===== src/rtl/vga_pkg.sv =====
// Shared frame-buffer geometry, drawing-engine state encoding and colour constants.
package vga_pkg;

   localparam int H_RES  = 200;
   localparam int V_RES  = 150;
   localparam int ADDR_W = 15;
   localparam int DATA_W = 12;

   typedef enum logic [1:0] {
      S_IDLE,
      S_SETUP,
      S_FILL,
      S_DONE
   } state_t;

   localparam logic [11:0] BLACK = 12'h000;
   localparam logic [11:0] WHITE = 12'hFFF;
   localparam logic [11:0] RED   = 12'hF00;

endpackage


===== src/rtl/rect_clip.sv =====
// Combinational clipping of a rectangle against the frame: exclusive end column/row
// (9 bits, no wrap) and an empty flag for off-screen or zero-sized rectangles.
module rect_clip #(
   parameter int H_RES = vga_pkg::H_RES,
   parameter int V_RES = vga_pkg::V_RES
) (
   input  logic [7:0] i_x,
   input  logic [7:0] i_y,
   input  logic [7:0] i_w,
   input  logic [7:0] i_h,
   output logic [8:0] o_x_end,
   output logic [8:0] o_y_end,
   output logic       o_empty
);

   localparam logic [8:0] L_H = 9'(H_RES);
   localparam logic [8:0] L_V = 9'(V_RES);

   logic [8:0] w_xs;
   logic [8:0] w_ys;

   assign w_xs    = {1'b0, i_x} + {1'b0, i_w};
   assign w_ys    = {1'b0, i_y} + {1'b0, i_h};
   assign o_x_end = (w_xs > L_H) ? L_H : w_xs;
   assign o_y_end = (w_ys > L_V) ? L_V : w_ys;
   assign o_empty = ({1'b0, i_x} >= L_H) || ({1'b0, i_y} >= L_V) ||
                    (i_w == '0) || (i_h == '0);

endmodule


===== src/rtl/vram_rect_writer.sv =====
// Rectangle-fill / clear-screen engine driving the VRAM write port, one pixel per clock,
// row-major, with incremental address generation only.
module vram_rect_writer
   import vga_pkg::*;
#(
   parameter int H_RES  = vga_pkg::H_RES,
   parameter int V_RES  = vga_pkg::V_RES,
   parameter int ADDR_W = vga_pkg::ADDR_W,
   parameter int DATA_W = vga_pkg::DATA_W
) (
   input  logic              pclk,
   input  logic              rst,
   input  logic              cmd_valid,
   output logic              cmd_ready,
   input  logic              cmd_clear,
   input  logic [7:0]        cmd_x,
   input  logic [7:0]        cmd_y,
   input  logic [7:0]        cmd_w,
   input  logic [7:0]        cmd_h,
   input  logic [DATA_W-1:0] cmd_color,
   output logic              we,
   output logic [ADDR_W-1:0] waddr,
   output logic [DATA_W-1:0] wdata,
   output logic              busy,
   output logic              done
);

   state_t              r_state, w_state_nxt;
   logic [7:0]          r_x, r_y, r_w, r_h;
   logic [DATA_W-1:0]   r_color;
   logic [7:0]          r_col, r_row;
   logic [ADDR_W-1:0]   r_row_base;
   logic [8:0]          r_x_end, r_y_end;
   logic                r_we, r_done;
   logic [ADDR_W-1:0]   r_waddr;
   logic [DATA_W-1:0]   r_wdata;

   logic [8:0]          w_x_end, w_y_end;
   logic                w_empty, w_accept, w_row_wrap, w_last;
   logic                w_we_nxt, w_done_nxt;
   logic [ADDR_W-1:0]   w_row_base0;

   rect_clip #(
      .H_RES (H_RES),
      .V_RES (V_RES)
   ) u_clip (
      .i_x     (r_x),
      .i_y     (r_y),
      .i_w     (r_w),
      .i_h     (r_h),
      .o_x_end (w_x_end),
      .o_y_end (w_y_end),
      .o_empty (w_empty)
   );

   assign w_accept    = cmd_valid && (r_state == S_IDLE);
   assign w_row_base0 = ADDR_W'(r_y) * ADDR_W'(H_RES);
   assign w_row_wrap  = (({1'b0, r_col} + 9'd1) == r_x_end);
   assign w_last      = w_row_wrap && (({1'b0, r_row} + 9'd1) == r_y_end);

   always_ff @(posedge pclk) begin
      if (rst) r_state <= S_IDLE;
      else     r_state <= w_state_nxt;
   end

   always_comb begin
      w_state_nxt = r_state;
      case (r_state)
         S_IDLE:  if (cmd_valid) w_state_nxt = S_SETUP;
         S_SETUP: w_state_nxt = w_empty ? S_DONE : S_FILL;
         S_FILL:  if (w_last) w_state_nxt = S_DONE;
         S_DONE:  w_state_nxt = S_IDLE;
         default: w_state_nxt = S_IDLE;
      endcase
   end

   always_comb begin
      cmd_ready  = (r_state == S_IDLE);
      busy       = (r_state != S_IDLE);
      w_we_nxt   = (r_state == S_FILL);
      w_done_nxt = (r_state == S_DONE);
   end

   always_ff @(posedge pclk) begin
      if (rst) begin
         r_x <= '0; r_y <= '0; r_w <= '0; r_h <= '0;
         r_color    <= '0;
         r_col      <= '0;
         r_row      <= '0;
         r_row_base <= '0;
         r_x_end    <= '0;
         r_y_end    <= '0;
         r_we       <= 1'b0;
         r_done     <= 1'b0;
         r_waddr    <= '0;
         r_wdata    <= DATA_W'(BLACK);
      end else begin
         r_we   <= w_we_nxt;
         r_done <= w_done_nxt;
         if (w_accept) begin
            // A clear is just a full-frame rectangle through the same path.
            r_x     <= cmd_clear ? '0 : cmd_x;
            r_y     <= cmd_clear ? '0 : cmd_y;
            r_w     <= cmd_clear ? 8'(H_RES) : cmd_w;
            r_h     <= cmd_clear ? 8'(V_RES) : cmd_h;
            r_color <= cmd_color;
         end
         if (r_state == S_SETUP) begin
            r_col      <= r_x;
            r_row      <= r_y;
            r_row_base <= w_row_base0;
            r_x_end    <= w_x_end;
            r_y_end    <= w_y_end;
         end
         if (r_state == S_FILL) begin
            r_waddr <= r_row_base + ADDR_W'(r_col);
            r_wdata <= r_color;
            if (w_row_wrap) begin
               r_col      <= r_x;
               r_row      <= r_row + 8'd1;
               r_row_base <= r_row_base + ADDR_W'(H_RES);
            end else begin
               r_col <= r_col + 8'd1;
            end
         end
      end
   end

   assign we    = r_we;
   assign waddr = r_waddr;
   assign wdata = r_wdata;
   assign done  = r_done;

endmodule


===== config.mk =====
export PLATFORM = asap7
export DESIGN_NAME = vram_rect_writer
export DESIGN_NICKNAME = d
export VERILOG_FILES = /design/src/rtl/vga_pkg.sv /design/src/rtl/rect_clip.sv /design/src/rtl/vram_rect_writer.sv
export SDC_FILE = /design/constraint.sdc
export NUM_CORES = 1
export LEC_CHECK = 0
export BUFFER_PORTS_ARGS = -buffer_cell BUFx2_ASAP7_75t_R
export CAP_MARGIN = 15
export CORE_ASPECT_RATIO = 0.6
export CORE_MARGIN = 1
export CORE_UTILIZATION = 41
export CORNER = WC
export DETAILED_ROUTE_END_ITERATION = 10
export HOLD_SLACK_MARGIN = 5.0
export PLACE_DENSITY_LB_ADDON = 0.3
export SYNTH_ARGS = -nofsm -noshare
export SYNTH_HDL_FRONTEND = slang
export SYNTH_HIERARCHICAL = 1
export SYNTH_MINIMUM_KEEP_SIZE = 0
export SYNTH_SLANG_ARGS = --single-unit

===== constraint.sdc =====
# times in ps, capacitances in fF
create_clock -name pclk -period 970 [get_ports pclk]
set_input_delay 97 -clock pclk [delete_from_list [all_inputs] [get_ports pclk]]
set_output_delay 97 -clock pclk [all_outputs]
set_load 3 [all_outputs]

==> impl_metrics.csv, run 1 <==
group,metric,value,unit
place,hpwl,1840,um
yosys,synthDistinctLibCells,53,
yosys,avgSynthCellArea,0.122,um2
timing,slew_violations,0,
worst_setup_path,worst_ep_required_time,1057,ps
hold_path,hp-start,"cmd_color[2]",
worst_setup_path,cp_slowest_stage_delay,128,ps
worst_setup_path,reg2reg_to,"waddr[14]",
cells_and_area,num_antenna_cells,0,
route,wl_per_cell,2.28,um
worst_setup_path,reg2regPathDepth,14,
grt,grt_use_total,8.22,%
cells_and_area,area.growth.synth_to_final,4.98,%
yosys,synth_flop_cell,"DFFHQNx1",
timing,finalHoldViolCount,0,
floorplanning,fp-row-count,50,
clock_tree,clock-root-buffer,"BUFx8",
worst_setup_path,worst_path_max_delay_cell,"DFFHQNx1",
worst_setup_path,crit_type,"register to register",
yosys,synth_cells,1046,
yosys,synth-seq-cells,124,
yosys,synth_area,127,um2
hold_path,holdPathStages,2,
place,io_buffers,78,
cells_and_area,drive_gt1_share,41.6,%
worst_setup_path,crit_top_cell,"MAJx2",
clock_tree,cts_hold_buf,0,
worst_setup_path,startpoint,"r_col[1]",
floorplanning,dieArea,387,um2
worst_setup_path,cp_cell_sequence,"MAJx2, MAJx2, MAJx2, MAJx2, MAJx2, MAJx2, INVx1, FAx1, OR3x1, OR2x2, OR3x1, OR2x2, XOR2x2, OA211x2",
cells_and_area,nets,1077,
floorplanning,initial_core_util,41.5,%
timing,worst_pin_slew,259,ps
worst_setup_path,path_buf_inv,1,
floorplanning,coreArea,306,um2
floorplanning,chipWidth,24.7,um
job,cap_viol_max_count,0,
worst_setup_path,reg2reg_from,"r_col[1]",
worst_setup_path,critPathLaunchType,"register",
worst_setup_path,arrival,893,ps
cells_and_area,finalNonFillerCells,1134,
floorplanning,fp.dieH,15.6,um
yosys,synth_area_leaders,"DFFHQNx1, OA211x2, BUFx2",
floorplanning,io-pin-count,79,
yosys,synthArstFlopShare,0,%
grt,grt_overflow,0,
route,detail_route.first_pass.iterations,3,
route,final_antenna_net_count,0,
power_and_ir_drop,power.share.clock,33.6,%
power_and_ir_drop,p_comb_share,33.5,%
clock_tree,cts_tree,"built",
power_and_ir_drop,intPower,0.000348,W
timing,fmax,1.24,GHz
timing,rsz0062_at_grt,"no",
clock_tree,cts_buffers,17,
grt,grt_pass1_wl,4060,um
power_and_ir_drop,p_sw_share,31.5,%
timing,finalSetupViolations,0,
grt,grt_pass1_vias,8012,
clock_tree,cts.sinks,124,
clock_tree,clk_path_buf_depth,2,
power_and_ir_drop,ir_drop,1.36,mV
timing,fin_crit_sh,83.1,%
clock_tree,cts_resized,0,
clock_tree,insertion_delay,113,ps
clock_tree,cts_setup_buffers,0,
yosys,ys_seq_area_share,28.4,%
route,wirelength,2580,um
place,dp.cells,1102,
hold_path,hold_end,"r_color[2]",
route,avgViaCountPerCell,7.77,
route,via_count,8808,
timing,period_minus_slack,806,ps
route,drtIter0Drc,219,
clock_tree,htreeDepth,4,
power_and_ir_drop,power_density,3820,mW/mm2
route,drc_errors,0,
clock_tree,clk_pin_slew,18,ps
timing,tns,0,ps
power_and_ir_drop,seqPwrFrac,32.9,%
yosys,ys_warn_count,33,
timing,fin_skew,8.65,ps
hold_path,hold_path.class,"input pin to register",
place,gp_routability_congestion,0.555,
power_and_ir_drop,p_leak,1780,nW
power_and_ir_drop,p_sw,0.000161,W
worst_setup_path,path_max_fanout,10,
run_status,status,"finished clean",
timing,slew_headroom,19.2,%
worst_setup_path,reg2reg_slack,164,ps
worst_setup_path,cp-end-kind,"register",
worst_setup_path,cp_top_family,"adder cells",
yosys,synth_top_area_cell,"DFFHQNx1",
yosys,yosys.area.top_type_share,28.4,%
grt,grt_start_max_net_pins,78,
area by class of cell:
class | instances | area [um2]
multi-input cells | 675 | 75.7
clock inverters | 8 | 0.642
repair buffers | 91 | 6.66
tie cells | 2 | 0.0875
inverters | 110 | 4.86
clock buffers | 24 | 6.49
flip-flops and latches | 124 | 36.2
fillers | 1495 | 173
well taps | 100 | 2.92
stage by stage:
stage | utilization (%) | worst slack [ps] | instance area (um2) | hold slack (ps) | total power (W)
after floorplan | - | 135 | 127 | 86.6 | 0.000331
after global placement | 41.3 | 173 | 126 | 89.7 | 0.000341
after detailed placement | 41.3 | 169 | 126 | 91.1 | 0.000342
after CTS | 43.6 | 166 | 133 | 30.2 | 0.000512
after global routing | 43.6 | 149 | 133 | 28.1 | 0.000527
final | 43.6 | 164 | 133 | 34.9 | 0.000510
flip-flops by register name, summed over array words and instances, names as in the netlist, 9 cells and up:
name and count:
waddr 15, r_row_base 15, r_y_end 9, wdata 12, r_x_end 9, r_color 12
worst max path at each step:
stage | cells past startpoint | slack [ps] | endpoint
3_3_place_gp | 14 | 173 | waddr[14]
6_report | 14 | 164 | waddr[14]
5_1_grt | 14 | 149 | waddr[14]
3_5_place_dp | 14 | 169 | waddr[14]
2_1_floorplan | 18 | 135 | waddr[14]
4_1_cts | 14 | 166 | waddr[14]
cell usage after synthesis, types with 7 or more instances:
| cell type | count |
|---|---|
| DFFHQNx1 | 124 |
| BUFx2 | 122 |
| INVx1 | 109 |
| OA211x2 | 78 |
| NAND2x1 | 68 |
| OA21x2 | 63 |
| NOR2x1 | 54 |
| AND3x1 | 50 |
| XNOR2x2 | 50 |
| AO21x1 | 45 |
| OR3x1 | 45 |
| AND2x2 | 28 |
| XOR2x2 | 23 |
| OR2x2 | 20 |
| MAJx2 | 16 |
| OAI21x1 | 15 |
| AO32x1 | 11 |
| AOI21x1 | 9 |
| FAx1 | 8 |
| NAND3x1 | 8 |
| AND4x1 | 7 |
| AO221x1 | 7 |
| AO22x1 | 7 |
| BUFx3 | 7 |
| OR4x1 | 7 |
placed cells by master (no fill, tap or decap), drive strengths merged, types with 9 or more instances in the layout:
cell type  netlist  routed
AND2            29      29
AOI21            9       9
NOR2            55      55
OAI21           15      15
OA211           78      78
BUF            136     115
OA21            63      63
XOR2            25      25
XNOR2           52      52
MAJ             16      16
DFFHQN         124     124
INV            110     118
OR3             45      45
AO21            46      46
OR2             21      21
AO32            11      11
NAND2           68      68
AND3            53      53
per-layer routing:
metal | vias up | GRT usage (%) | routed length, um
M3 | 432 | 15.3 | 1180
M1 | 3438 | - | -
M4 | 97 | 2.63 | 196
M2 | 4841 | 20.3 | 1130
M5 | 0 | 1.86 | 69
M7 | - | 0 | 0
M6 | 0 | 0 | 0
power by group through the flow:
stage | clock network [W] | registers (W) | logic (W)
after floorplan | 0 | 0.000167 | 0.000164
after global placement | 0 | 0.000171 | 0.000170
after detailed placement | 0 | 0.000171 | 0.000171
after CTS | 0.000173 | 0.000168 | 0.000171
after global routing | 0.000178 | 0.000169 | 0.000180
final | 0.000171 | 0.000168 | 0.000171
kinds of logic (layout without fill, tap and decap cells):
| logic type | Yosys count | after routing | synth area share, % |
|---|---|---|---|
| AO/OA/AOI/OAI | 267 | 267 | 24.3 |
| buffers and inverters | 246 | 233 | 12.0 |
| other | 1 | 2 | 0.0344 |
| adder cells (fa/ha/maj) | 24 | 24 | 2.94 |
| flip-flops | 124 | 124 | 28.4 |
| AND/OR/NAND/NOR | 307 | 307 | 22.5 |
| XOR/XNOR | 77 | 77 | 9.76 |
(Power assumes the default switching activity.)
==> run 2, diff against run 1 <==
--- a/config.mk
+++ b/config.mk
@@ -5,6 +5,7 @@
 export SDC_FILE = /design/constraint.sdc
 export NUM_CORES = 1
 export LEC_CHECK = 0
+export ABC_AREA = 1
 export BUFFER_PORTS_ARGS = -buffer_cell BUFx2_ASAP7_75t_R
 export CAP_MARGIN = 15
 export CORE_ASPECT_RATIO = 0.6
==> constraint.sdc (replaced) <==
# times in ps, capacitances in fF
create_clock -name pclk -period 675 [get_ports pclk]
set_input_delay 67.5 -clock pclk [delete_from_list [all_inputs] [get_ports pclk]]
set_output_delay 67.5 -clock pclk [all_outputs]
set_load 3 [all_outputs]
==> impl_metrics.csv, run 2 <==
group,metric,value,unit
timing,fin_skew,12.3,ps
yosys,synth_most_common_cell,"INVx1",
place,hpwl,1970,um
cells_and_area,mostFrequentLayoutCells,"INVx1, DFFHQNx1, BUFx2",
cells_and_area,drive_gt1_share,35.9,%
cells_and_area,fillerInstances,1599,
job,cap_viol_max_count,0,
hold_path,hold_end,"r_row_base[8]",
worst_setup_path,reg2reg_slack,40,ps
worst_setup_path,path_max_fanout,18,
power_and_ir_drop,ir_drop,2.63,mV
floorplanning,fp-row-count,51,
timing,fin_crit_sh,94.0,%
cells_and_area,seqCellArea,36.2,um2
yosys,ys_seq_area_share,27.6,%
power_and_ir_drop,p_leak,1820,nW
grt,grt_start_max_net_pins,54,
timing,finalHoldViolCount,0,
yosys,synthArstFlopShare,0,%
timing,fmax,1.58,GHz
floorplanning,io-pin-count,79,
cells_and_area,finalCoreUtilization,45.1,%
route,final_antenna_net_count,0,
worst_setup_path,critPathLaunchType,"register",
grt,grt_pass1_vias,8293,
floorplanning,initial_core_util,41.3,%
yosys,synth_area_leaders,"DFFHQNx1, OA21x2, AOI21x1",
clock_tree,clk_path_buf_depth,2,
yosys,synthDistinctLibCells,41,
clock_tree,clock-root-buffer,"BUFx8",
cells_and_area,multi_input_area,79.3,um2
place,gp_routability_congestion,0.567,
route,detail_route.first_pass.iterations,4,
route,m2Wirelength,1200,um
clock_tree,htreeDepth,4,
clock_tree,insertion_delay,116,ps
yosys,synth.top_cells.by_count,"INVx1, DFFHQNx1, OA21x2, NAND2x1",
yosys,synth_flop_cell,"DFFHQNx1",
floorplanning,coreArea,318,um2
yosys,synth-seq-cells,124,
worst_setup_path,reg2reg_from,"r_col[1]",
worst_setup_path,cp-end-kind,"register",
yosys,ys_warn_count,33,
route,drc_errors,0,
worst_setup_path,reg2reg_to,"r_row_base[13]",
floorplanning,fp.dieH,15.9,um
cells_and_area,num_antenna_cells,0,
route,avgViaCountPerCell,7.15,
grt,grt_pass1_wl,4110,um
yosys,synth_cells,1103,
clock_tree,cts_resized,0,
yosys,yosys.area.top_type_share,27.6,%
clock_tree,cts.sinks,124,
grt,grt_overflow,0,
timing,slew_headroom,18.8,%
timing,period_minus_slack,635,ps
power_and_ir_drop,power_density,8100,mW/mm2
cells_and_area,area.growth.synth_to_final,9.25,%
timing,finalSetupViolations,0,
hold_path,hp-start,"rst",
timing,tns,0,ps
timing,slew_violations,0,
route,wl_per_cell,2.05,um
yosys,synth_top_area_cell,"DFFHQNx1",
worst_setup_path,crit_type,"register to register",
route,wirelength,2590,um
clock_tree,cts_tree,"built",
run_status,status,"finished clean",
cells_and_area,layout_commonest_cell,"INVx1",
grt,grt_use_total,8.10,%
yosys,avgSynthCellArea,0.119,um2
route,drtIter0Drc,146,
worst_setup_path,reg2regPathDepth,16,
clock_tree,clk_pin_slew,18,ps
floorplanning,chipWidth,25.1,um
floorplanning,dieArea,398,um2
power_and_ir_drop,p_total,0.00116,W
clock_tree,cts_setup_buffers,0,
route,wl_m3,1120,um
clock_tree,cts_buffers,17,
route,via_count,9021,
place,io_buffers,78,
hold_path,holdPathStages,2,
timing,worst_pin_slew,260,ps
worst_setup_path,arrival,719,ps
route,wl_m4,182,um
cells_and_area,nets,1203,
worst_setup_path,worst_ep_required_time,759,ps
timing,rsz0062_at_grt,"no",
hold_path,hold_path.class,"input pin to register",
yosys,synth_area,131,um2
## run 2: critical path, cell delays in order, from the launching register on
cell and delay, ps:
DFFHQNx1 123, BUFx6f 52, NOR2x1 25, NAND2x1 43, NAND2x1 29, AOI21x1 24
NOR2x1 23, NAND2x1 23, NOR2x1 19, NAND2x1 25, INVx1 19, NAND2x1 20
OAI21x1 26, BUFx2 73, AOI21x1 32, NOR2x1 26, AOI21x1 19
## run 2: cell type report
type / instances / share of cell area (%)
timing repair buffer: 119 / 6.24
multi-input combinational: 706 / 55.4
tap: 102 / 2.08
clock inverter: 5 / 0.295
inverter: 177 / 5.61
sequential: 124 / 25.2
tie: 2 / 0.0610
clock buffer: 27 / 5.15
## run 2: worst max path at each step
stage	from	end	slack, ps	cells after the start
3_5_place_dp	r_col[1]	r_row_base[13]	50	13
6_report	r_col[1]	r_row_base[13]	40	16
5_1_grt	r_col[1]	r_row_base[13]	9	16
3_3_place_gp	r_col[1]	r_row_base[13]	60	16
2_1_floorplan	r_col[0]	waddr[14]	43	14
4_1_cts	r_col[1]	r_row_base[13]	43	16
## run 2: logic make-up (layout without fill, tap and decap cells)
logic type      Yosys count  after routing  synth area share (%)
other cells               1              2                0.0333
simple gates            247            247                  18.5
flops                   124            124                  27.6
xor+xnor                 76             76                  9.31
compound gates          370            370                  30.9
fa+ha+maj                13             13                  1.74
buf+inv                 272            328                  11.9
## run 2: repair_timing
| action | 4_1_cts | 5_1_grt |
|---|---|---|
| setup endpoints to repair | 0 | 0 |
| hold buffers | 12 | 0 |
| endpoints found under the hold margin | 12 | 0 |
## run 2: per-stage QoR
stage / instance area [um2] / cells / hold WS [ps] / setup slack (ps)
floorplan: 131 / 1104 / 75.5 / 43.0
global placement: 135 / 1218 / 78.2 / 59.7
detailed placement: 135 / 1218 / 79.3 / 50.0
CTS: 143 / 1262 / 10.9 / 42.7
global route: 143 / 1262 / 9.97 / 8.74
finish: 143 / 1262 / 13.4 / 40.4
## run 2: report_power, final
part	switching [W]	total (W)	internal, W	leakage, nW
Combinational	0.000324	0.000583	0.000257	1320
Sequential	0.0000393	0.000311	0.000271	333
Clock	0.0000828	0.000267	0.000184	166
## run 2: layer usage
layer,up-vias,part of all wire (%),global-route usage (%)
M1,3621,-,-
M2,4950,47,20.7
M3,359,43,14.4
M4,91,7.0,2.36
M5,0,2.9,2.17
M6,0,0,0
M7,-,0,0
==> run 3, diff against run 2 <==
--- a/config.mk
+++ b/config.mk
@@ -14,7 +14,6 @@
 export CORNER = WC
 export DETAILED_ROUTE_END_ITERATION = 10
 export HOLD_SLACK_MARGIN = 5.0
-export PLACE_DENSITY_LB_ADDON = 0.3
 export SYNTH_ARGS = -nofsm -noshare
 export SYNTH_HDL_FRONTEND = slang
 export SYNTH_HIERARCHICAL = 1
==> impl_metrics.csv, run 3 (synthesized netlist as in run 2, its figures left out) <==
group,metric,value,unit
clock_tree,cts.sinks,124,
timing,tns,0,ps
clock_tree,clock-root-buffer,"BUFx8",
cells_and_area,area.growth.synth_to_final,8.88,%
worst_setup_path,cp-end-kind,"register",
route,final_antenna_net_count,0,
clock_tree,cts_hold_buf,12,
grt,grt_pass1_wl,4150,um
grt,use_m4,2.59,%
place,gp_routability_congestion,0.559,
grt,grt_use_total,8.18,%
worst_setup_path,cp_slowest_stage_delay,128,ps
route,wl_per_cell,2.09,um
route,drtIter0Drc,208,
clock_tree,clk_path_buf_depth,2,
timing,slew_violations,0,
job,cap_viol_max_count,0,
power_and_ir_drop,power.share.clock,21.8,%
floorplanning,dieArea,398,um2
worst_setup_path,crit_type,"register to register",
timing,rsz0062_at_grt,"no",
floorplanning,fp.dieH,15.9,um
timing,finalSetupViolations,0,
cells_and_area,seqCellArea,36.2,um2
timing,worst_pin_slew,255,ps
clock_tree,cts_setup_buffers,0,
clock_tree,htreeDepth,4,
floorplanning,chipWidth,25.1,um
floorplanning,initial_core_util,41.3,%
grt,grt_start_max_net_pins,59,
cells_and_area,finalCoreUtilization,45.0,%
power_and_ir_drop,p_sw,0.000455,W
clock_tree,cts_buffers,17,
power_and_ir_drop,power_density,8020,mW/mm2
route,drc_errors,0,
clock_tree,insertion_delay,114,ps
power_and_ir_drop,ir_drop,2.58,mV
power_and_ir_drop,p_comb_share,51.0,%
place,io_buffers,78,
grt,use_m2,21.1,%
power_and_ir_drop,intPower,0.000689,W
cells_and_area,multi_input_area,79.3,um2
hold_path,hold_path.class,"input pin to register",
cells_and_area,nets,1203,
power_and_ir_drop,p_sw_share,39.7,%
worst_setup_path,worst_path_max_delay_cell,"DFFHQNx1",
cells_and_area,num_antenna_cells,0,
power_and_ir_drop,p_leak,1810,nW
timing,period_minus_slack,635,ps
grt,grt_pass1_vias,8332,
worst_setup_path,worst_ep_required_time,757,ps
floorplanning,fp-row-count,51,
worst_setup_path,critPathLaunchType,"register",
worst_setup_path,arrival,717,ps
worst_setup_path,cp_cell_sequence,"NOR3x2, NAND3x2, NOR2x2, NAND2x2, NOR2x1, OAI21x1, AOI21x1, INVx2, OAI21x1, BUFx2, AOI21x1, NOR2x1, AOI21x1",
power_and_ir_drop,seqPwrFrac,27.2,%
clock_tree,clk_pin_slew,19,ps
grt,grt_most_used_layer,"M2",
cells_and_area,mostFrequentLayoutCells,"INVx1, DFFHQNx1, BUFx2",
grt,grt_overflow,0,
cells_and_area,drive_gt1_share,35.9,%
floorplanning,coreArea,318,um2
cells_and_area,layout_commonest_cell,"INVx1",
timing,fin_skew,8.74,ps
clock_tree,cts_tree,"built",
timing,fmax,1.57,GHz
timing,fin_crit_sh,94.1,%
floorplanning,io-pin-count,79,
cells_and_area,fillerInstances,1586,
route,avgViaCountPerCell,7.17,
route,wirelength,2630,um
grt,use_m3,14.2,%
timing,slew_headroom,20.2,%
clock_tree,cts_resized,0,
worst_setup_path,crit_top_cell,"AOI21x1",
route,detail_route.first_pass.iterations,3,
place,hpwl,2010,um
route,via_count,9052,
run_status,status,"finished clean",
worst_setup_path,path_max_fanout,19,
timing,finalHoldViolCount,0,
==> run 3: through the flow <==
| stage | cells | worst slack [ps] | power, W | area, um2 | hold WS (ps) |
|---|---|---|---|---|---|
| after global routing | 1262 | 13.7 | 0.00119 | 143 | 9.97 |
| after CTS | 1262 | 43.9 | 0.00115 | 143 | 6.54 |
| after detailed placement | 1218 | 51.2 | 0.000901 | 135 | 79.4 |
| after floorplan | 1104 | 43.0 | 0.000841 | 131 | 75.5 |
| final | 1262 | 39.8 | 0.00115 | 143 | 12.8 |
| after global placement | 1218 | 52.2 | 0.000900 | 135 | 78.3 |
==> run 3: area by class of cell <==
class                   count  share of cell area (%)
clock buffers              23                    4.43
flip-flops and latches    124                    25.3
repair buffers            119                    6.19
tie cells                   2                  0.0612
multi-input cells         706                    55.5
well taps                 102                    2.08
clock inverters             9                   0.766
inverters                 177                    5.62
==> run 3: layer usage <==
metal / wire length, um / up-vias
M1: - / 3621
M2: 1250 / 4995
M3: 1120 / 348
M4: 187 / 88
M5: 79 / 0
M6: 0 / 0
M7: 0 / -
==> run 3: critical path, delay by kind of cell (launching register included) <==
kind	cells	cell delay (ps)
simple gates	6	251
buf+inv	2	87
compound gates	5	128
flops	1	128
==> run 3: power groups by stage <==
stage          Sequential, W  Combinational [W]  Clock, W
6_report            0.000311           0.000584  0.000250
5_1_grt             0.000315           0.000617  0.000258
4_1_cts             0.000311           0.000588  0.000251
3_5_place_dp        0.000317           0.000584         0
3_3_place_gp        0.000317           0.000583         0
2_1_floorplan       0.000304           0.000537         0
==> run 3: path summary, 6_finish.rpt <==
kind | startpoint | endpoint | slack (ps) | depth (start not counted)
worst max register to register | r_col[1] | r_row_base[13] | 40 | 13
worst min-delay path | rst | r_col[2] | 13 | 2
worst max-delay path | r_col[1] | r_row_base[13] | 40 | 13
worst min register to register | waddr[7] | waddr[7] | 80 | 1
